[config.mk]
export PLATFORM = asap7
export DESIGN_NAME = regwr_port_arbiter_flat
export DESIGN_NICKNAME = d
export VERILOG_FILES = /design/src/rtl/regwr_pkg.sv /design/src/rtl/regwr_port_arbiter_if.sv /design/src/rtl/mux4x1.sv /design/src/rtl/regwr_port_arbiter.sv /design/src/flat_wrapper.sv
export SDC_FILE = /design/constraint.sdc
export NUM_CORES = 1
export LEC_CHECK = 0
export BUFFER_PORTS_ARGS = -buffer_cell BUFx2_ASAP7_75t_R
export CAP_MARGIN = 40
export CELL_PAD_IN_SITES_DETAIL_PLACEMENT = 1
export CELL_PAD_IN_SITES_GLOBAL_PLACEMENT = 1
export CORE_MARGIN = 3
export CORE_UTILIZATION = 35
export CORNER = TC
export CTS_CLUSTER_SIZE = 12
export DETAILED_ROUTE_END_ITERATION = 7
export PLACE_DENSITY = 0.76
export RECOVER_POWER = 100
export SLEW_MARGIN = 0
export SYNTH_ARGS = -nofsm -noshare
export SYNTH_HDL_FRONTEND = slang
export SYNTH_HIERARCHICAL = 1
export SYNTH_MINIMUM_KEEP_SIZE = 0
export SYNTH_SLANG_ARGS = --single-unit
[constraint.sdc]
# times in ps, capacitances in fF
create_clock -name clk -period 855 [get_ports clk]
set_input_delay 213.75 -clock clk [delete_from_list [all_inputs] [get_ports clk]]
set_output_delay 213.75 -clock clk [all_outputs]
set_load 1 [all_outputs]
[src/rtl/regwr_pkg.sv]
// Shared constants for the register-file write-port arbiter.
package regwr_pkg;

    localparam int unsigned NUM_WR_SRC   = 4;
    localparam int unsigned WR_SRC_ALU   = 0;
    localparam int unsigned WR_SRC_LD    = 1;
    localparam int unsigned WR_SRC_LINK  = 2;
    localparam int unsigned WR_SRC_SPARE = 3;

    localparam int unsigned REG_ADDR_W   = 5;
    localparam logic [REG_ADDR_W-1:0] REG_ZERO = 5'd0;

    // Number of set bits in a request vector.
    function automatic logic [2:0] req_count(input logic [NUM_WR_SRC-1:0] r);
        logic [2:0] n;
        n = 3'd0;
        for (int i = 0; i < NUM_WR_SRC; i++) begin
            n = n + 3'(r[i]);
        end
        return n;
    endfunction

endpackage

[src/rtl/regwr_port_arbiter_if.sv]
// Requester-side and register-file-side signals of the write-port arbiter.
interface regwr_port_arbiter_if #(
    parameter int unsigned DATA_W = 32,
    parameter int unsigned ADDR_W = 5,
    parameter int unsigned CNT_W  = 16
);
    import regwr_pkg::*;

    logic                  hold;
    logic [NUM_WR_SRC-1:0] req;
    logic [ADDR_W-1:0]     addr0;
    logic [ADDR_W-1:0]     addr1;
    logic [ADDR_W-1:0]     addr2;
    logic [ADDR_W-1:0]     addr3;
    logic [DATA_W-1:0]     data0;
    logic [DATA_W-1:0]     data1;
    logic [DATA_W-1:0]     data2;
    logic [DATA_W-1:0]     data3;
    logic [NUM_WR_SRC-1:0] gnt;
    logic [1:0]            sel;
    logic                  wr_en;
    logic [ADDR_W-1:0]     wr_addr;
    logic [DATA_W-1:0]     wr_data;
    logic [CNT_W-1:0]      contend_cnt;

    modport master (
        output hold, req, addr0, addr1, addr2, addr3, data0, data1, data2, data3,
        input  gnt, sel, wr_en, wr_addr, wr_data, contend_cnt
    );

    modport slave (
        input  hold, req, addr0, addr1, addr2, addr3, data0, data1, data2, data3,
        output gnt, sel, wr_en, wr_addr, wr_data, contend_cnt
    );

endinterface

[src/rtl/mux4x1.sv]
// Generic 4-to-1 multiplexer used on the write-address path.
module mux4x1 #(
    parameter int unsigned W = 5
) (
    input  logic [1:0]   sel,
    input  logic [W-1:0] d0,
    input  logic [W-1:0] d1,
    input  logic [W-1:0] d2,
    input  logic [W-1:0] d3,
    output logic [W-1:0] y
);

    // Select one of four inputs.
    always_comb begin
        y = d0;
        case (sel)
            2'd0: y = d0;
            2'd1: y = d1;
            2'd2: y = d2;
            2'd3: y = d3;
            default: y = d0;
        endcase
    end

endmodule

[src/rtl/regwr_port_arbiter.sv]
// Arbitrates the single register-file write port among four sources and
// registers the winning address/data toward the register file.
module regwr_port_arbiter
    import regwr_pkg::*;
#(
    parameter int unsigned DATA_W  = 32,
    parameter int unsigned ADDR_W  = 5,
    parameter bit          RR_MODE = 1'b1,
    parameter bit          DROP_R0 = 1'b1,
    parameter int unsigned CNT_W   = 16
) (
    input logic               clk,
    input logic               rst,
    regwr_port_arbiter_if.slave bus
);

    logic [1:0]            ptr;
    logic [1:0]            scan_start;
    logic [1:0]            scan_idx;
    logic                  grant_vld;
    logic [1:0]            sel_c;
    logic [NUM_WR_SRC-1:0] gnt_c;
    logic [ADDR_W-1:0]     mux_addr;
    logic [DATA_W-1:0]     mux_data;
    logic                  contended;
    logic                  wr_en_q;
    logic [ADDR_W-1:0]     wr_addr_q;
    logic [DATA_W-1:0]     wr_data_q;
    logic [CNT_W-1:0]      contend_q;

    // Rotating priority encoder: first request at or after the scan start.
    always_comb begin
        gnt_c      = '0;
        sel_c      = 2'd0;
        grant_vld  = 1'b0;
        scan_idx   = 2'd0;
        scan_start = RR_MODE ? ptr : 2'd0;
        if (!rst && !bus.hold && (|bus.req)) begin
            for (int i = 0; i < NUM_WR_SRC; i++) begin
                scan_idx = scan_start + 2'(i);
                if (!grant_vld && bus.req[scan_idx]) begin
                    grant_vld       = 1'b1;
                    sel_c           = scan_idx;
                    gnt_c[scan_idx] = 1'b1;
                end
            end
        end
    end

    // Address path through the shared mux.
    mux4x1 #(.W(ADDR_W)) u_addr_mux (
        .sel (sel_c),
        .d0  (bus.addr0),
        .d1  (bus.addr1),
        .d2  (bus.addr2),
        .d3  (bus.addr3),
        .y   (mux_addr)
    );

    // Write-data selection of the winner.
    always_comb begin
        mux_data = bus.data0;
        case (sel_c)
            2'd0: mux_data = bus.data0;
            2'd1: mux_data = bus.data1;
            2'd2: mux_data = bus.data2;
            2'd3: mux_data = bus.data3;
            default: mux_data = bus.data0;
        endcase
    end

    // Cycle counts as contended when two or more sources want the port.
    always_comb begin
        contended = !bus.hold && (req_count(bus.req) >= 3'd2);
    end

    // Pointer, registered write port and contention counter.
    always_ff @(posedge clk) begin
        if (rst) begin
            ptr       <= 2'd0;
            wr_en_q   <= 1'b0;
            wr_addr_q <= '0;
            wr_data_q <= '0;
            contend_q <= '0;
        end else begin
            if (grant_vld) begin
                ptr       <= sel_c + 2'd1;
                wr_en_q   <= !(DROP_R0 && (mux_addr == ADDR_W'(REG_ZERO)));
                wr_addr_q <= mux_addr;
                wr_data_q <= mux_data;
            end else begin
                wr_en_q   <= 1'b0;
            end
            if (contended && (contend_q != {CNT_W{1'b1}})) begin
                contend_q <= contend_q + CNT_W'(1);
            end
        end
    end

    assign bus.gnt         = gnt_c;
    assign bus.sel         = sel_c;
    assign bus.wr_en       = wr_en_q;
    assign bus.wr_addr     = wr_addr_q;
    assign bus.wr_data     = wr_data_q;
    assign bus.contend_cnt = contend_q;

endmodule

[src/flat_wrapper.sv]
// flat-port wrapper written by rule: the top's interface ports become plain ports
module regwr_port_arbiter_flat import regwr_pkg::*;
#(
    parameter int unsigned DATA_W  = 32,
    parameter int unsigned ADDR_W  = 5,
    parameter bit          RR_MODE = 1'b1,
    parameter bit          DROP_R0 = 1'b1,
    parameter int unsigned CNT_W   = 16
)
  (clk, rst, bus_hold, bus_req, bus_addr0, bus_addr1, bus_addr2, bus_addr3, bus_data0, bus_data1, bus_data2, bus_data3, bus_gnt, bus_sel, bus_wr_en, bus_wr_addr, bus_wr_data, bus_contend_cnt);
  regwr_port_arbiter_if #(.DATA_W(DATA_W), .ADDR_W(ADDR_W), .CNT_W(CNT_W)) bus_i ();
  input logic clk;
  input logic rst;
  input wire logic [$bits(bus_i.hold)-1:0] bus_hold;
  input wire logic [$bits(bus_i.req)-1:0] bus_req;
  input wire logic [$bits(bus_i.addr0)-1:0] bus_addr0;
  input wire logic [$bits(bus_i.addr1)-1:0] bus_addr1;
  input wire logic [$bits(bus_i.addr2)-1:0] bus_addr2;
  input wire logic [$bits(bus_i.addr3)-1:0] bus_addr3;
  input wire logic [$bits(bus_i.data0)-1:0] bus_data0;
  input wire logic [$bits(bus_i.data1)-1:0] bus_data1;
  input wire logic [$bits(bus_i.data2)-1:0] bus_data2;
  input wire logic [$bits(bus_i.data3)-1:0] bus_data3;
  output wire logic [$bits(bus_i.gnt)-1:0] bus_gnt;
  output wire logic [$bits(bus_i.sel)-1:0] bus_sel;
  output wire logic [$bits(bus_i.wr_en)-1:0] bus_wr_en;
  output wire logic [$bits(bus_i.wr_addr)-1:0] bus_wr_addr;
  output wire logic [$bits(bus_i.wr_data)-1:0] bus_wr_data;
  output wire logic [$bits(bus_i.contend_cnt)-1:0] bus_contend_cnt;
  assign bus_i.hold = bus_hold;
  assign bus_i.req = bus_req;
  assign bus_i.addr0 = bus_addr0;
  assign bus_i.addr1 = bus_addr1;
  assign bus_i.addr2 = bus_addr2;
  assign bus_i.addr3 = bus_addr3;
  assign bus_i.data0 = bus_data0;
  assign bus_i.data1 = bus_data1;
  assign bus_i.data2 = bus_data2;
  assign bus_i.data3 = bus_data3;
  assign bus_gnt = bus_i.gnt;
  assign bus_sel = bus_i.sel;
  assign bus_wr_en = bus_i.wr_en;
  assign bus_wr_addr = bus_i.wr_addr;
  assign bus_wr_data = bus_i.wr_data;
  assign bus_contend_cnt = bus_i.contend_cnt;
  regwr_port_arbiter #(.DATA_W(DATA_W), .ADDR_W(ADDR_W), .RR_MODE(RR_MODE), .DROP_R0(DROP_R0), .CNT_W(CNT_W)) u_core (.clk(clk), .rst(rst), .bus(bus_i));
endmodule
[asap7_excerpts/config.mk]
# Some lines of asap7/config.mk
# A value set with ?= is a default, which the design's own settings replace.
export DONT_USE_CELLS          = *x1p*_ASAP7* *xp*_ASAP7*
export DONT_USE_CELLS          += SDF* ICG*
export IO_PLACER_H             ?= M4
export IO_PLACER_V             ?= M5
export MIN_ROUTING_LAYER       ?= M2
export MIN_CLK_ROUTING_LAYER   ?= M4
export MAX_ROUTING_LAYER       ?= M7
[asap7_excerpts/tech.lef]
# Some lines of asap7/lef/asap7_tech_1x_201209.lef
LAYER M1
  TYPE ROUTING ;
  DIRECTION VERTICAL ;
  PITCH 0.036 ;
  WIDTH 0.018 ;
END M1
LAYER M2
  TYPE ROUTING ;
  DIRECTION HORIZONTAL ;
  WIDTH 0.018 ;
  PITCH 0.045 0.036 ;
END M2
LAYER M3
  TYPE ROUTING ;
  DIRECTION VERTICAL ;
  PITCH 0.036 ;
  WIDTH 0.018 ;
END M3
LAYER M4
  TYPE ROUTING ;
  DIRECTION HORIZONTAL ;
  PITCH 0.048 ;
  WIDTH 0.024 ;
END M4
LAYER M5
  TYPE ROUTING ;
  DIRECTION VERTICAL ;
  PITCH 0.048 ;
  WIDTH 0.024 ;
END M5
LAYER M6
  TYPE ROUTING ;
  DIRECTION HORIZONTAL ;
  PITCH 0.064 ;
  WIDTH 0.032 ;
END M6
LAYER M7
  TYPE ROUTING ;
  DIRECTION VERTICAL ;
  PITCH 0.064 ;
  WIDTH 0.032 ;
  TYPE ROUTING ;
  DIRECTION VERTICAL ;
END M7
# Some lines of asap7/lef/asap7sc7p5t_28_R_1x_220121a.lef
SITE asap7sc7p5t
  CLASS CORE ;
  SIZE 0.054 BY 0.270 ;
END asap7sc7p5t
[asap7_excerpts/setRC.tcl]
# Some lines of asap7/setRC.tcl
# Resistance in kohm and capacitance in fF, per um of wire. Final timing uses extracted values instead.
set_layer_rc -layer M2 -resistance 4.62311E-02 -capacitance 1.84542E-01
set_layer_rc -layer M3 -resistance 3.63251E-02 -capacitance 1.53955E-01
set_layer_rc -layer M4 -resistance 2.03083E-02 -capacitance 1.89434E-01
set_layer_rc -layer M5 -resistance 1.93005E-02 -capacitance 1.71593E-01
set_layer_rc -layer M6 -resistance 1.18619E-02 -capacitance 1.76146E-01
set_layer_rc -layer M7 -resistance 1.25311E-02 -capacitance 1.47030E-01
set_wire_rc -signal -resistance 3.23151E-02 -capacitance 1.73323E-01
set_wire_rc -clock -resistance 5.13971E-02 -capacitance 1.44549E-01
[asap7_excerpts/cells.lib]
/* Parts of the Liberty data used for synthesis and timing (excerpt, values as in the source). It
   holds, for a selection of cell families, the type with the most instances after synthesis of the
   first run. Some cells of the worst setup path after synthesis of the first run are included.
   Delay tables are given for some arcs of that path. Units and nominal conditions, the same in each
   file, are given once. Everything else is left out. */
/* asap7/lib/NLDM/asap7sc7p5t_AO_RVT_TT_nldm_211120.lib.gz */
library (asap7sc7p5t_AO_RVT_TT_nldm_211120) {
  delay_model : table_lookup;
  capacitive_load_unit (1,ff);
  leakage_power_unit : "1pW";
  time_unit : "1ps";
  voltage_unit : "1V";
  nom_temperature : 25;
  nom_voltage : 0.7;
  operating_conditions (PVT_0P7V_25C) {
    process : 1;
    temperature : 25;
    voltage : 0.7;
  }
  lu_table_template (delay_template_7x7_x1) {
    variable_1 : input_net_transition;
    variable_2 : total_output_net_capacitance;
  }
  cell (AO21x1_ASAP7_75t_R) {
    area : 0.08748;
    leakage_power () {
      value : 121.333;
    }
    pin (Y) {
      direction : output;
      function : "(A1 * A2) + (B)";
      timing () {
        related_pin : "A2";
        timing_sense : positive_unate;
        timing_type : combinational;
        cell_fall (delay_template_7x7_x1) {
          index_1 ("5, 10, 20, 40, 80, 160, 320");
          index_2 ("0.72, 1.44, 2.88, 5.76, 11.52, 23.04, 46.08");
          values ( \
            "18.8993, 21.9158, 27.1458, 36.7926, 55.5609, 92.9036, 167.492", \
            "20.3209, 23.341, 28.467, 38.1198, 56.8965, 94.2451, 168.837", \
            "23.3386, 26.3504, 31.5679, 41.2373, 60.0472, 97.4092, 171.982", \
            "28.2761, 31.4172, 36.8163, 46.514, 65.2414, 102.576, 177.176", \
            "35.1346, 38.3814, 43.853, 53.7463, 72.7057, 110.02, 184.604", \
            "44.605, 48.0888, 53.7249, 63.6852, 82.6602, 120.276, 195.039", \
            "57.8188, 61.7924, 67.9445, 78.1838, 97.1148, 134.594, 209.28" \
          );
        }
      }
    }
    pin (A1) {
      direction : input;
      capacitance : 0.556025;
    }
    pin (A2) {
      direction : input;
      capacitance : 0.57002;
    }
    pin (B) {
      direction : input;
      capacitance : 0.570737;
    }
  }
}
/* asap7/lib/NLDM/asap7sc7p5t_INVBUF_RVT_TT_nldm_220122.lib.gz */
library (asap7sc7p5t_INVBUF_RVT_TT_nldm_211120) {
  lu_table_template (delay_template_7x7_x1) {
    variable_1 : input_net_transition;
    variable_2 : total_output_net_capacitance;
  }
  cell (BUFx3_ASAP7_75t_R) {
    area : 0.08748;
    pin (Y) {
      direction : output;
      function : "A";
      timing () {
        related_pin : "A";
        timing_sense : positive_unate;
        timing_type : combinational;
        cell_fall (delay_template_7x7_x1) {
          index_1 ("5, 10, 20, 40, 80, 160, 320");
          index_2 ("1.44, 2.88, 5.76, 11.52, 23.04, 46.08, 92.16");
          values ( \
            "16.6395, 18.8667, 22.6254, 29.2754, 41.9648, 67.0208, 116.975", \
            "18.3329, 20.5664, 24.3236, 30.9962, 43.6936, 68.7655, 118.733", \
            "22.0225, 24.2364, 27.9728, 34.4761, 47.1618, 72.2073, 122.171", \
            "28.2286, 30.5576, 34.4179, 41.1153, 53.6814, 78.6843, 128.637", \
            "36.802, 39.3076, 43.3931, 50.3196, 63.009, 88.0221, 137.98", \
            "48.5232, 51.374, 55.7983, 62.9923, 75.8811, 100.929, 150.946", \
            "64.3952, 67.6884, 72.6856, 80.5673, 93.6845, 118.575, 168.232" \
          );
        }
      }
    }
    pin (A) {
      direction : input;
      capacitance : 0.62959;
    }
  }
  cell (INVx1_ASAP7_75t_R) {
    area : 0.04374;
    leakage_power () {
      value : 51.1588;
    }
    pin (Y) {
      direction : output;
      function : "!A";
    }
    pin (A) {
      direction : input;
      capacitance : 0.619928;
    }
  }
}
/* asap7/lib/NLDM/asap7sc7p5t_OA_RVT_TT_nldm_211120.lib.gz */
library (asap7sc7p5t_OA_RVT_TT_nldm_211120) {
  cell (OA211x2_ASAP7_75t_R) {
    area : 0.11664;
    leakage_power () {
      value : 158.446;
    }
    pin (Y) {
      direction : output;
      function : "(A1 * B * C) + (A2 * B * C)";
    }
    pin (A1) {
      direction : input;
      capacitance : 0.488092;
    }
    pin (A2) {
      direction : input;
      capacitance : 0.516908;
    }
    pin (B) {
      direction : input;
      capacitance : 0.393812;
    }
    pin (C) {
      direction : input;
      capacitance : 0.404454;
    }
  }
}
/* asap7/lib/NLDM/asap7sc7p5t_SEQ_RVT_TT_nldm_220123.lib */
library (asap7sc7p5t_SEQ_RVT_TT_nldm_220123) {
  cell (DFFHQNx1_ASAP7_75t_R) {
    area : 0.2916;
    leakage_power () {
      value : 229.737;
    }
    pin (QN) {
      direction : output;
      function : "IQN";
    }
    pin (CLK) {
      direction : input;
      capacitance : 0.474736;
    }
    pin (D) {
      direction : input;
      capacitance : 0.558822;
    }
    ff (IQN,IQNN) {
      clocked_on : "CLK";
      next_state : "!D";
    }
  }
}
Yosys cells after proc, flatten, opt, wreduce, memory -nomap -nowiden:

Index checks and enable logic that the tools add are counted.

* register bits: 56
* input bits: 155
* output and inout port bits: 60
* logic and storage cells: 90

* add/subtract/negate cells: 8
* magnitude comparators: 9
* eq/ne operators: 4
* mux-type cells: 39
* bitwise gates (word level): 4
* reduce and logical (&&, ||, !) cells: 21

Operator list (count)
* $pmux W32 S4: 1
* $mux W4: 8
* $pmux W5 S4: 1
* $add A16 B1 Y16 const B: 1
* $mux W1: 16
* $ne A16 B16 Y1 const B: 1
* $lt A2 B3 Y1 const B: 4
* $or A4 B4 Y4: 3
* $logic_and A1 B1 Y1: 11
* $mux W2: 5
* $bmux W1 S2: 4
* $demux W1 S2: 4
* $ge A2 B1 Y1 const B: 4
* $add A3 B1 Y3: 2
* $logic_not A1 Y1: 6
* $logic_not A5 Y1: 1
* $add A2 B1 Y2 const B: 2
* $add A2 B2 Y2 const B: 2
* $eq A2 B2 Y1 const B: 2
* $reduce_or A4 Y1: 1
* $ge A3 B2 Y1 const B: 1
* $add A1 B1 Y2: 1
* $eq A2 B1 Y1 const B: 1
* $logic_not A2 Y1: 1
* other kinds (2): 2

Logic depth before layout (Yosys ltp):

Gate-level depths: netlist of the first run.

* depth after elaboration: 20
* gate-level depth with buffers: 13

By module:

Netlist of the first run, hierarchy kept.

Modules (own cells, without submodules)
* regwr_port_arbiter: instances 1, cells each 507, area an instance 60.901 sq um, sequential area each 16.330 sq um
* mux4x1: instances 1, cells each 38, area an instance 3.587 sq um, sequential area each 0.000 sq um

Least setup slack after synthesis of the first run:

No wires, ideal clock.

* kind: input-to-output
* start point: input bus_req[2]
* end point: output bus_gnt[3]
* arrival: 407.5 ps
* path slack: 233.8 ps
* stages: 7
* cells stage by stage: BUFx3 -> BUFx2 -> AO21x1 -> AO221x1 -> BUFx2 -> OR3x1 -> INVx1

* longest elaborated chain between the ends: 16
* elaborated cells between the ends (all ways): 33
* classes of those cells: mux (22); bitwise (3); reduce/logical (8)

RTL lines
* start: declaration: line flat_wrapper.sv:15 `input wire logic [$bits(bus_i.req)-1:0] bus_req;`
* $bmux W1 S2: line regwr_port_arbiter.sv:41 `if (!grant_vld && bus.req[scan_idx]) begin`
* $mux W1 (implied by the code): line regwr_port_arbiter.sv:41
* $mux W1: line regwr_port_arbiter.sv:41
* $mux W1: line regwr_port_arbiter.sv:38 `if (!rst && !bus.hold && (|bus.req)) begin`
* $logic_not A1 Y1: line regwr_port_arbiter.sv:41
* $logic_and A1 B1 Y1: line regwr_port_arbiter.sv:41
* $mux W1: line regwr_port_arbiter.sv:41
* $mux W1: line regwr_port_arbiter.sv:38
* $logic_not A1 Y1: line regwr_port_arbiter.sv:41
* $logic_and A1 B1 Y1: line regwr_port_arbiter.sv:41
* $mux W1: line regwr_port_arbiter.sv:41
* $mux W1: line regwr_port_arbiter.sv:38
* $logic_not A1 Y1: line regwr_port_arbiter.sv:41
* $logic_and A1 B1 Y1: line regwr_port_arbiter.sv:41
* $mux W4: line regwr_port_arbiter.sv:41
* $mux W4 (*): line regwr_port_arbiter.sv:38
* end: declaration: line flat_wrapper.sv:24 `output wire logic [$bits(bus_i.gnt)-1:0] bus_gnt;`

Every way passes the cells marked *; elsewhere a longest branch is shown, timed or not. The select of a mux whose other input is x is not followed.

Final worst setup path of the first run:

* start point: input bus_req[2]
* end point: output bus_sel[1]

* longest elaborated chain between the ends: 16
* elaborated cells between the ends (all ways): 27
* classes of those cells: mux (19); reduce/logical (8)

RTL lines
* $bmux W1 S2: line regwr_port_arbiter.sv:41
* $mux W1 (implied by the code): line regwr_port_arbiter.sv:41
* $mux W1: line regwr_port_arbiter.sv:41
* $mux W1: line regwr_port_arbiter.sv:38
* $logic_not A1 Y1: line regwr_port_arbiter.sv:41
* $logic_and A1 B1 Y1: line regwr_port_arbiter.sv:41
* $mux W1: line regwr_port_arbiter.sv:41
* $mux W1: line regwr_port_arbiter.sv:38
* $logic_not A1 Y1: line regwr_port_arbiter.sv:41
* $logic_and A1 B1 Y1: line regwr_port_arbiter.sv:41
* $mux W1: line regwr_port_arbiter.sv:41
* $mux W1: line regwr_port_arbiter.sv:38
* $logic_not A1 Y1: line regwr_port_arbiter.sv:41
* $logic_and A1 B1 Y1: line regwr_port_arbiter.sv:41
* $mux W2: line regwr_port_arbiter.sv:41
* $mux W2 (*): line regwr_port_arbiter.sv:38
* end: declaration: line flat_wrapper.sv:25 `output wire logic [$bits(bus_i.sel)-1:0] bus_sel;`

Marks and branches as above.

The excerpt's cells in the synthesized netlist of the first run:

Cells by type
* AO21x1: count 110, area 9.623 sq um
* INVx1: count 75, area 3.280 sq um
* OA211x2: count 57, area 6.648 sq um
* DFFHQNx1: count 56, area 16.330 sq um
* BUFx3: count 9, area 0.787 sq um
* other types (29): count 238, area 27.819 sq um
* all cells: count 545, area 64.487 sq um

Cell delays on the worst setup path before layout of the first run:

No wires, ideal clock.

* kind: input-to-output
* arrival at the input port: 213.8 ps

Arc by arc
* BUFx3: pins A->Y, edges fall->fall, slew at the input 0.0 ps, fanout 7, load 4.86 fF, cell delay 19.8 ps, arrival at the output 233.5 ps
* BUFx2: pins A->Y, edges fall->fall, slew at the input 15.6 ps, fanout 10, load 6.19 fF, cell delay 31.2 ps, arrival at the output 264.7 ps
* AO21x1: pins A2->Y, edges fall->fall, slew at the input 25.1 ps, fanout 2, load 1.27 fF, cell delay 26.9 ps, arrival at the output 291.6 ps
* AO221x1: pins A2->Y, edges fall->fall, slew at the input 13.7 ps, fanout 6, load 3.07 fF, cell delay 41.8 ps, arrival at the output 333.4 ps
* BUFx2: pins A->Y, edges fall->fall, slew at the input 27.6 ps, fanout 10, load 4.95 fF, cell delay 33.1 ps, arrival at the output 366.4 ps
* OR3x1: pins B->Y, edges fall->fall, slew at the input 21.3 ps, fanout 1, load 0.62 fF, cell delay 30.8 ps, arrival at the output 397.2 ps
* INVx1: pins A->Y, edges fall->rise, slew at the input 11.4 ps, fanout 1, load 1.00 fF, cell delay 10.3 ps, arrival at the output 407.5 ps

* arrival: 407.5 ps
* required time: 641.2 ps
* path slack: 233.8 ps

==> results of run 1 <==
==> worst max-delay path, stage by stage <==
cell and delay, ps:
BUFx2 16, BUFx2 63, INVx1 39, AO211x2 36, AO211x2 64, INVx1 94, BUFx2 48
==> area by class of cell <==
type	count	area, sq um	area share [%]
Clock buffer	8	0.773	0.967
Inverter	75	3.28	4.10
Multi-Input combinational cell	362	40.4	50.6
Sequential cell	56	16.3	20.4
Tap cell	98	2.86	3.58
Timing Repair Buffer	222	16.3	20.3
==> cell families (layout without fill, tap and decap cells) <==
| logic type | after synthesis | count (layout) | synth area share [%] |
|---|---|---|---|
| adder cells (fa/ha/maj) | 1 | 1 | 0.203 |
| buffers and inverters | 127 | 305 | 12.0 |
| AO/OA/AOI/OAI | 227 | 227 | 42.2 |
| XOR/XNOR | 3 | 3 | 0.746 |
| AND/OR/NAND/NOR | 131 | 131 | 19.6 |
| flip-flops | 56 | 56 | 25.3 |
==> per-layer routing <==
metal / GRT usage (%) / vias up / share of wire [%]
M7: 0 / - / 0
M6: 0 / 0 / 0
M5: 5.79 / 2 / 13
M4: 4.11 / 162 / 12
M3: 13.4 / 392 / 42
M2: 13.2 / 3100 / 33
M1: - / 2293 / -
==> worst min-delay path by stage <==
| stage | depth (start not counted) | endpoint | slack [ps] |
|---|---|---|---|
| after floorplan | 1 | u_core/bus.contend_cnt[15] | 54 |
| after global placement | 1 | u_core/bus.contend_cnt[15] | 55 |
| after detailed placement | 1 | u_core/bus.contend_cnt[15] | 57 |
| after CTS | 1 | u_core/bus.contend_cnt[15] | 57 |
| after global routing | 1 | u_core/bus.contend_cnt[15] | 59 |
| final | 1 | u_core/bus.contend_cnt[15] | 57 |
==> report_power, final <==
group / switching [mW] / internal [mW]
clock network: 0.0250 / 0.0151
logic: 0.0388 / 0.0418
registers: 0.00263 / 0.0845
total: 0.0664 / 0.141
==> state kept, by name, summed over array words and instances, names as in the netlist <==
register,cells
u_core/bus.wr_data,32
u_core/bus.contend_cnt,16
u_core/bus.wr_addr,5
u_core/ptr,2
u_core/bus.wr_en,1
==> through the flow <==
| step | power, mW | instances | cell area (sq um) |
|---|---|---|---|
| final | 0.208 | 821 | 79.9 |
| after global routing | 0.215 | 821 | 79.9 |
| after CTS | 0.209 | 821 | 80.0 |
| after detailed placement | 0.172 | 813 | 79.2 |
| after global placement | 0.171 | 813 | 79.2 |
| after floorplan | 0.148 | 545 | 64.5 |
==> cells in the final DEF (no fill, tap or decap), types with 9 or more instances in the layout <==
| cell type | count |
|---|---|
| BUFx2 | 219 |
| OA21x2 | 9 |
| OA211x2 | 57 |
| OR3x1 | 11 |
| AND4x1 | 33 |
| AO21x1 | 110 |
| NAND2x1 | 12 |
| OA31x2 | 32 |
| DFFHQNx1 | 56 |
| INVx1 | 75 |
| AND2x2 | 41 |
==> flow_summary_export.csv, run 1 <==
group,metric,value,unit
timing,hold_violations,0,
layout,final_nets,877,
run_status,status,"complete, no violations",
clock_network,hold_buffers,0,
timing,fin_crit,799,ps
worst_setup_path,cp-start-kind,"input port",
worst_setup_path,arrival,585,ps
clock_network,clk_latency,60,ps
layout,fillers,1275,
layout,finish.utilization,44.8,%
power_and_ir_drop,powerDensity,2600,nW/um^2
timing,skew,4.09,ps
floorplanning,die_x,19.6,um
global_route,grt_usage,7.35,%
timing,worst_slack,55.9,ps
worst_setup_path,r2r-end,"u_core/bus.wr_en",
timing,slew_violations,0,
worst_setup_path,reg2reg_slack,360,ps
clock_network,clkSlewWorstSetupHoldPaths,29,ps
floorplanning,core_area,179,sq um
clock_network,cts_buffers,5,
floorplanning,num_rows,49,
placement,place_ws,77.8,ps
route,wl_per_cell,2.99,um
worst_setup_path,cp.required,641,ps
placement,globalplace.congestion,0.559,
clock_network,cts_tree,"built",
floorplanning,die-area,383,sq um
global_route,grt_max_degree,43,
floorplanning,start_util,36.1,%
logic_synthesis,synth-seq-cells,56,
worst_setup_path,cp-startpoint,"bus_req[2]",
placement,io_buffers,214,
route,drt_wl_total,2460,um
route,vias_per_cell,7.25,
global_route,grt_pass1_wl,3500,um
logic_synthesis,synth.most_common_cell,"AO21x1",
clock_network,clock-sinks,56,
timing,max_freq,1.25,GHz
logic_synthesis,synth_area,64.5,sq um
power_and_ir_drop,power_leakage,64.5,nW
route,dr_wl_m3,1030,um
hold_path,hold_path_startpoint,"u_core/bus.contend_cnt[15]",
clock_network,cts.path.max_buffers,2,
power_and_ir_drop,vdd_drop_max,0.000820,V
timing,fin_crit_sh,93.5,%
worst_setup_path,cp-endpoint,"bus_sel[1]",
timing,max_slew_margin,39.7,%
global_route,grt_pass1_vias,5809,
logic_synthesis,ys.flop_type,"DFFHQNx1",
worst_setup_path,critPathKind,"in2out",
route,drt_iter0_markers,103,
layout,n_antenna_cell,0,
worst_setup_path,reg2reg_from,"u_core/ptr[1]",
worst_setup_path,r2r_cells,9,
route,m4WireLength,291,um
logic_synthesis,synthDistinctLibCells,34,
route,drc_errors,0,
run,max_cap_viol_count,0,
logic_synthesis,synth_top_area_cell,"DFFHQNx1",
logic_synthesis,ys.warnings.count,34,
floorplanning,ios,215,
floorplanning,dieHeight,19.6,um
worst_setup_path,cp_max_fo,42,
route,first_pass_iters,4,
logic_synthesis,async_flop_share,0,%
layout,drive_gt1_share,53.5,%
logic_synthesis,syn_avg_cell_area,0.118,sq um
logic_synthesis,synthTopCellsByArea,"DFFHQNx1 25%, AO21x1 15%, OA31x2 11%",
global_route,grt_overflow_total,0,
logic_synthesis,yosysTopAreaCellShare,25.3,%
route,vias,5949,
timing,rsz0062_at_grt,"false",
timing,hold_slack,57.0,ps
timing,finalSetupViolCount,0,
worst_setup_path,worst_setup_path_end_kind,"output port",
clock_network,post-cts-setup-buffers,0,
route,wl_m2,802,um
route,antenna_left,0,
timing,tightestPinTransition,193,ps
clock_network,ctsResizeCount,0,
logic_synthesis,yosysSeqAreaShare,25.3,%
clock_network,cts.htree.levels,2,
layout,areaGrowthSynthToFinish,23.9,%
timing,tns,0,ps
logic_synthesis,syn_nets,700,
clock_network,root_buffer,"BUFx4",
logic_synthesis,netlist_instances,545,
hold_path,hold_class,"reg2reg",
placement,dp.final_hpwl,1970,um
logic_synthesis,synth_commonest_cells,"110 x AO21x1, 75 x INVx1, 57 x OA211x2",
(Power assumes the default switching activity.)
==> run 2, diff against run 1 <==
--- a/config.mk
+++ b/config.mk
@@ -15,7 +15,6 @@
 export CTS_CLUSTER_SIZE = 12
 export DETAILED_ROUTE_END_ITERATION = 7
 export PLACE_DENSITY = 0.76
-export RECOVER_POWER = 100
 export SLEW_MARGIN = 0
 export SYNTH_ARGS = -nofsm -noshare
 export SYNTH_HDL_FRONTEND = slang
==> run 2 against run 1 <==
Compared with the run above: critical path depth is the same; non-clock buffer count is the same; sequential share of layout area is essentially flat; hold slack is the same; worst setup slack gained 24 ps; critical endpoint unchanged.
==> flow_summary_export.csv, run 2 (same netlist as run 1, synthesis figures left out) <==
group,metric,value,unit
clock_network,ctsResizeCount,0,
route,antenna_left,0,
power_and_ir_drop,pwr-share-comb,38.8,%
route,vias_per_cell,7.23,
worst_setup_path,cp.required,641,ps
global_route,grt_pass1_vias,5809,
timing,skew,4.05,ps
global_route,grt_max_degree,43,
run,max_cap_viol_count,0,
power_and_ir_drop,seq_power_share,41.9,%
floorplanning,num_rows,49,
clock_network,cts_buffers,5,
timing,hold_violations,0,
worst_setup_path,arrival,562,ps
clock_network,post-cts-setup-buffers,0,
worst_setup_path,cp_top_family,"buffers and inverters",
layout,n_antenna_cell,0,
timing,worst_slack,79.6,ps
worst_setup_path,critical-path-max-stage-delay,95,ps
worst_setup_path,cp_max_fo,42,
worst_setup_path,critical_path_buf_inv_count,5,
global_route,grt_pass1_wl,3500,um
route,vias,5934,
clock_network,cts_tree,"built",
placement,dp.final_hpwl,1970,um
run_status,status,"complete, no violations",
placement,place_ws,77.8,ps
clock_network,hold_buffers,0,
worst_setup_path,cp-start-kind,"input port",
route,drt_iter0_markers,94,
route,drt_wl_total,2460,um
floorplanning,dieHeight,19.6,um
layout,largest_register_ffs,32,
power_and_ir_drop,netSwitchingFraction,32.0,%
route,wl_per_cell,2.99,um
timing,fin_crit_sh,90.7,%
clock_network,root_buffer,"BUFx4",
layout,final_cells,821,
floorplanning,ios,215,
layout,drive_gt1_share,53.5,%
power_and_ir_drop,intPower,141,uW
timing,tns,0,ps
layout,fin_area,80.0,sq um
route,drc_errors,0,
floorplanning,start_util,36.1,%
timing,fin_crit,775,ps
clock_network,clk_latency,60,ps
power_and_ir_drop,vdd_drop_max,0.000821,V
clock_network,cts.path.max_buffers,2,
hold_path,hold_class,"reg2reg",
timing,tightestPinTransition,194,ps
timing,rsz0062_at_grt,"false",
global_route,grt_usage,7.35,%
worst_setup_path,worst_setup_path_end_kind,"output port",
timing,max_freq,1.29,GHz
power_and_ir_drop,p_sw,66.5,uW
layout,layout_common_cells,"216 x BUFx2, 110 x AO21x1, 75 x INVx1",
layout,mostFrequentLayoutCell,"BUFx2",
placement,dpl-instance-area,79.2,sq um
floorplanning,die-area,383,sq um
clock_network,cts.htree.levels,2,
power_and_ir_drop,powerDensity,2600,nW/um^2
worst_setup_path,crit_chain,"BUFx2 > BUFx3 > INVx1 > AO211x2 > AO211x2 > INVx1 > BUFx2",
timing,finalSetupViolCount,0,
layout,areaGrowthSynthToFinish,24.0,%
timing,slew_violations,0,
placement,io_buffers,214,
worst_setup_path,critPathKind,"in2out",
timing,max_slew_margin,39.3,%
floorplanning,die_x,19.6,um
worst_setup_path,cp_slowest_cell,"INVx1",
clock_network,clock-sinks,56,
clock_network,clkSlewWorstSetupHoldPaths,29,ps
layout,finish.utilization,44.8,%
layout,final_nets,877,
power_and_ir_drop,power_leakage,64.6,nW
route,first_pass_iters,4,
placement,dp_cells,813,
global_route,grt_overflow_total,0,
power_and_ir_drop,p_clk_share,19.3,%
floorplanning,core_area,179,sq um
placement,globalplace.congestion,0.559,
[run 2: final cells by class]
type / instances / area, sq um
Tap cell: 98 / 2.86
Fill cell: 1274 / 98.6
Timing Repair Buffer: 222 / 16.3
Clock buffer: 8 / 0.773
Inverter: 75 / 3.28
Multi-Input combinational cell: 362 / 40.4
Sequential cell: 56 / 16.3
[run 2: path summary, 6_finish.rpt]
check	from	endpoint	slack (ps)	cells after the start
setup / recovery	bus_req[2]	bus_sel[1]	80	7
setup reg to reg	u_core/ptr[1]	u_core/bus.wr_en	361	9
hold reg to reg	u_core/bus.contend_cnt[15]	u_core/bus.contend_cnt[15]	57	1
hold / removal	u_core/bus.contend_cnt[15]	u_core/bus.contend_cnt[15]	57	1
[run 2: metrics by stage]
stage / hold slack [ps] / power [mW]
after floorplan: 54.2 / 0.148
after global placement: 55.3 / 0.171
final: 57.0 / 0.208
after CTS: 57.1 / 0.209
after detailed placement: 57.4 / 0.172
after global routing: 58.6 / 0.215
[run 2: per-layer routing]
| metal | vias to the layer above | track usage [%] | part of all wire (%) | wire length, um |
|---|---|---|---|---|
| M6 | 0 | 0 | 0 | 0 |
| M2 | 3096 | 13.2 | 33 | 806 |
| M4 | 161 | 4.11 | 12 | 291 |
| M1 | 2293 | - | - | - |
| M3 | 382 | 13.4 | 42 | 1030 |
| M5 | 2 | 5.79 | 13 | 327 |
| M7 | - | 0 | 0 | 0 |
[run 2: power groups by stage]
stage          clock network [mW]  registers, mW  logic [mW]
6_report                   0.0401         0.0871      0.0808
5_1_grt                    0.0427         0.0874      0.0849
4_1_cts                    0.0406         0.0872      0.0817
3_5_place_dp                    0         0.0904      0.0814
3_3_place_gp                    0         0.0903      0.0804
2_1_floorplan                   0         0.0895      0.0585
==> run 3, diff against run 2 <==
--- a/config.mk
+++ b/config.mk
@@ -15,6 +15,7 @@
 export CTS_CLUSTER_SIZE = 12
 export DETAILED_ROUTE_END_ITERATION = 7
 export PLACE_DENSITY = 0.76
+export REMOVE_ABC_BUFFERS = 1
 export SLEW_MARGIN = 0
 export SYNTH_ARGS = -nofsm -noshare
 export SYNTH_HDL_FRONTEND = slang
==> run 3 against run 2 <==
Compared with the run above: register-to-register slack better by 4 ps; utilization increased by 0.15 points; sequential share of layout area decreased by 0.067 points; worst setup slack improved by 11 ps; critical path type unchanged; first-iteration DRC count rose by 26%; die area did not move.
==> flow_summary_export.csv, run 3 (same netlist as run 1, synthesis figures left out) <==
group,metric,value,unit
power_and_ir_drop,power_leakage,65.1,nW
worst_setup_path,arrival,551,ps
clock_network,hold_buffers,0,
global_route,grt_pass1_vias,5833,
route,drt_wl_total,2460,um
layout,largest_register_ffs,32,
floorplanning,core_area,179,sq um
worst_setup_path,critical_path_buf_inv_count,5,
timing,finalSetupViolCount,0,
layout,layout_common_cells,"214 x BUFx2, 110 x AO21x1, 75 x INVx1",
floorplanning,die-area,383,sq um
route,first_pass_iters,4,
global_route,grt_pass1_wl,3530,um
timing,tightestPinTransition,178,ps
timing,skew,4.14,ps
global_route,grt_max_degree,63,
clock_network,ctsResizeCount,0,
placement,dp.final_hpwl,1970,um
route,wl_per_cell,3.00,um
route,vias,5875,
worst_setup_path,cp-start-kind,"input port",
placement,io_buffers,214,
layout,final_nets,877,
floorplanning,start_util,36.1,%
layout,n_antenna_cell,0,
timing,tns,0,ps
route,wl_m2,801,um
global_route,grt_overflow_total,0,
worst_setup_path,critPathKind,"in2out",
route,drt_iter0_markers,118,
timing,fin_crit_sh,89.4,%
clock_network,cts.htree.levels,2,
clock_network,cts_buffers,5,
run_status,status,"complete, no violations",
timing,slew_violations,0,
clock_network,clk_latency,62,ps
floorplanning,dieHeight,19.6,um
clock_network,clkSlewWorstSetupHoldPaths,32,ps
worst_setup_path,reg2reg_slack,364,ps
hold_path,hold_class,"reg2reg",
floorplanning,num_rows,49,
worst_setup_path,cp_slowest_cell,"INVx1",
route,vias_per_cell,7.16,
floorplanning,die_x,19.6,um
timing,fin_crit,765,ps
run,max_cap_viol_count,0,
clock_network,cts.path.max_buffers,2,
global_route,grt_usage,7.43,%
route,drc_errors,0,
timing,max_slew_margin,44.2,%
placement,dpl-instance-area,79.2,sq um
clock_network,clock-sinks,56,
route,m4WireLength,253,um
floorplanning,ios,215,
layout,drive_gt1_share,53.5,%
timing,hold_violations,0,
route,dr_wl_m3,1070,um
power_and_ir_drop,vdd_drop_max,0.000799,V
worst_setup_path,cp.required,641,ps
worst_setup_path,worst_setup_path_end_kind,"output port",
power_and_ir_drop,powerDensity,2690,nW/um^2
layout,mostFrequentLayoutCell,"BUFx2",
worst_setup_path,critical-path-max-stage-delay,91,ps
clock_network,post-cts-setup-buffers,0,
layout,fillers,1284,
layout,areaGrowthSynthToFinish,24.4,%
worst_setup_path,cp_max_fo,42,
layout,fin_area,80.2,sq um
timing,max_freq,1.31,GHz
clock_network,root_buffer,"BUFx4",
worst_setup_path,crit_chain,"BUFx2 > BUFx3 > INVx1 > AO211x2 > AO211x2 > INVx1 > BUFx2",
route,antenna_left,0,
clock_network,cts_tree,"built",
timing,rsz0062_at_grt,"false",
worst_setup_path,cp_top_family,"buffers and inverters",
placement,globalplace.congestion,0.574,
## run 3: cell count changes in the layout (fill, tap and decap cells not counted)
cell	delta
BUFx10	+2
BUFx2	-2
## run 3: power by group
group          internal (mW)  leakage [nW]  switching (mW)
Combinational         0.0419          51.1          0.0384
Sequential            0.0845          12.7         0.00268
Clock                 0.0226          1.35          0.0254
Total                  0.149          65.1          0.0665
## run 3: metal layers
layer	global-route usage [%]	up-vias	share of wire, %
M1	-	2293	-
M2	13.0	3067	33
M3	14.1	343	44
M4	3.82	172	10
M5	5.78	0	14
M6	0	0	0
M7	0	-	0
## run 3: path summary, 6_finish.rpt
kind	from	to	cells after the start
worst min-delay path	u_core/bus.contend_cnt[15]	u_core/bus.contend_cnt[15]	1
worst max-delay path	bus_req[2]	bus_sel[1]	7
worst max register to register	u_core/ptr[1]	u_core/bus.wr_en	9
worst min register to register	u_core/bus.contend_cnt[15]	u_core/bus.contend_cnt[15]	1
## run 3: layout make-up
type / instances / area, sq um / area share (%)
multi-input cells: 362 / 40.4 / 50.4
flip-flops and latches: 56 / 16.3 / 20.4
repair buffers: 222 / 16.3 / 20.3
inverters: 75 / 3.28 / 4.09
well taps: 98 / 2.86 / 3.56
clock buffers: 8 / 1.04 / 1.29
## run 3: per-stage QoR
step	std cells	util (%)	total power, mW	hold slack [ps]	setup WS, ps
after detailed placement	813	44.3	0.171	58.1	79.8
after CTS	821	44.9	0.217	57.5	79.3
final	821	44.9	0.216	57.1	90.4
after global placement	813	44.3	0.170	55.3	86.8
after floorplan	493	-	0.141	53.3	156
after global routing	821	44.9	0.223	59.5	70.5
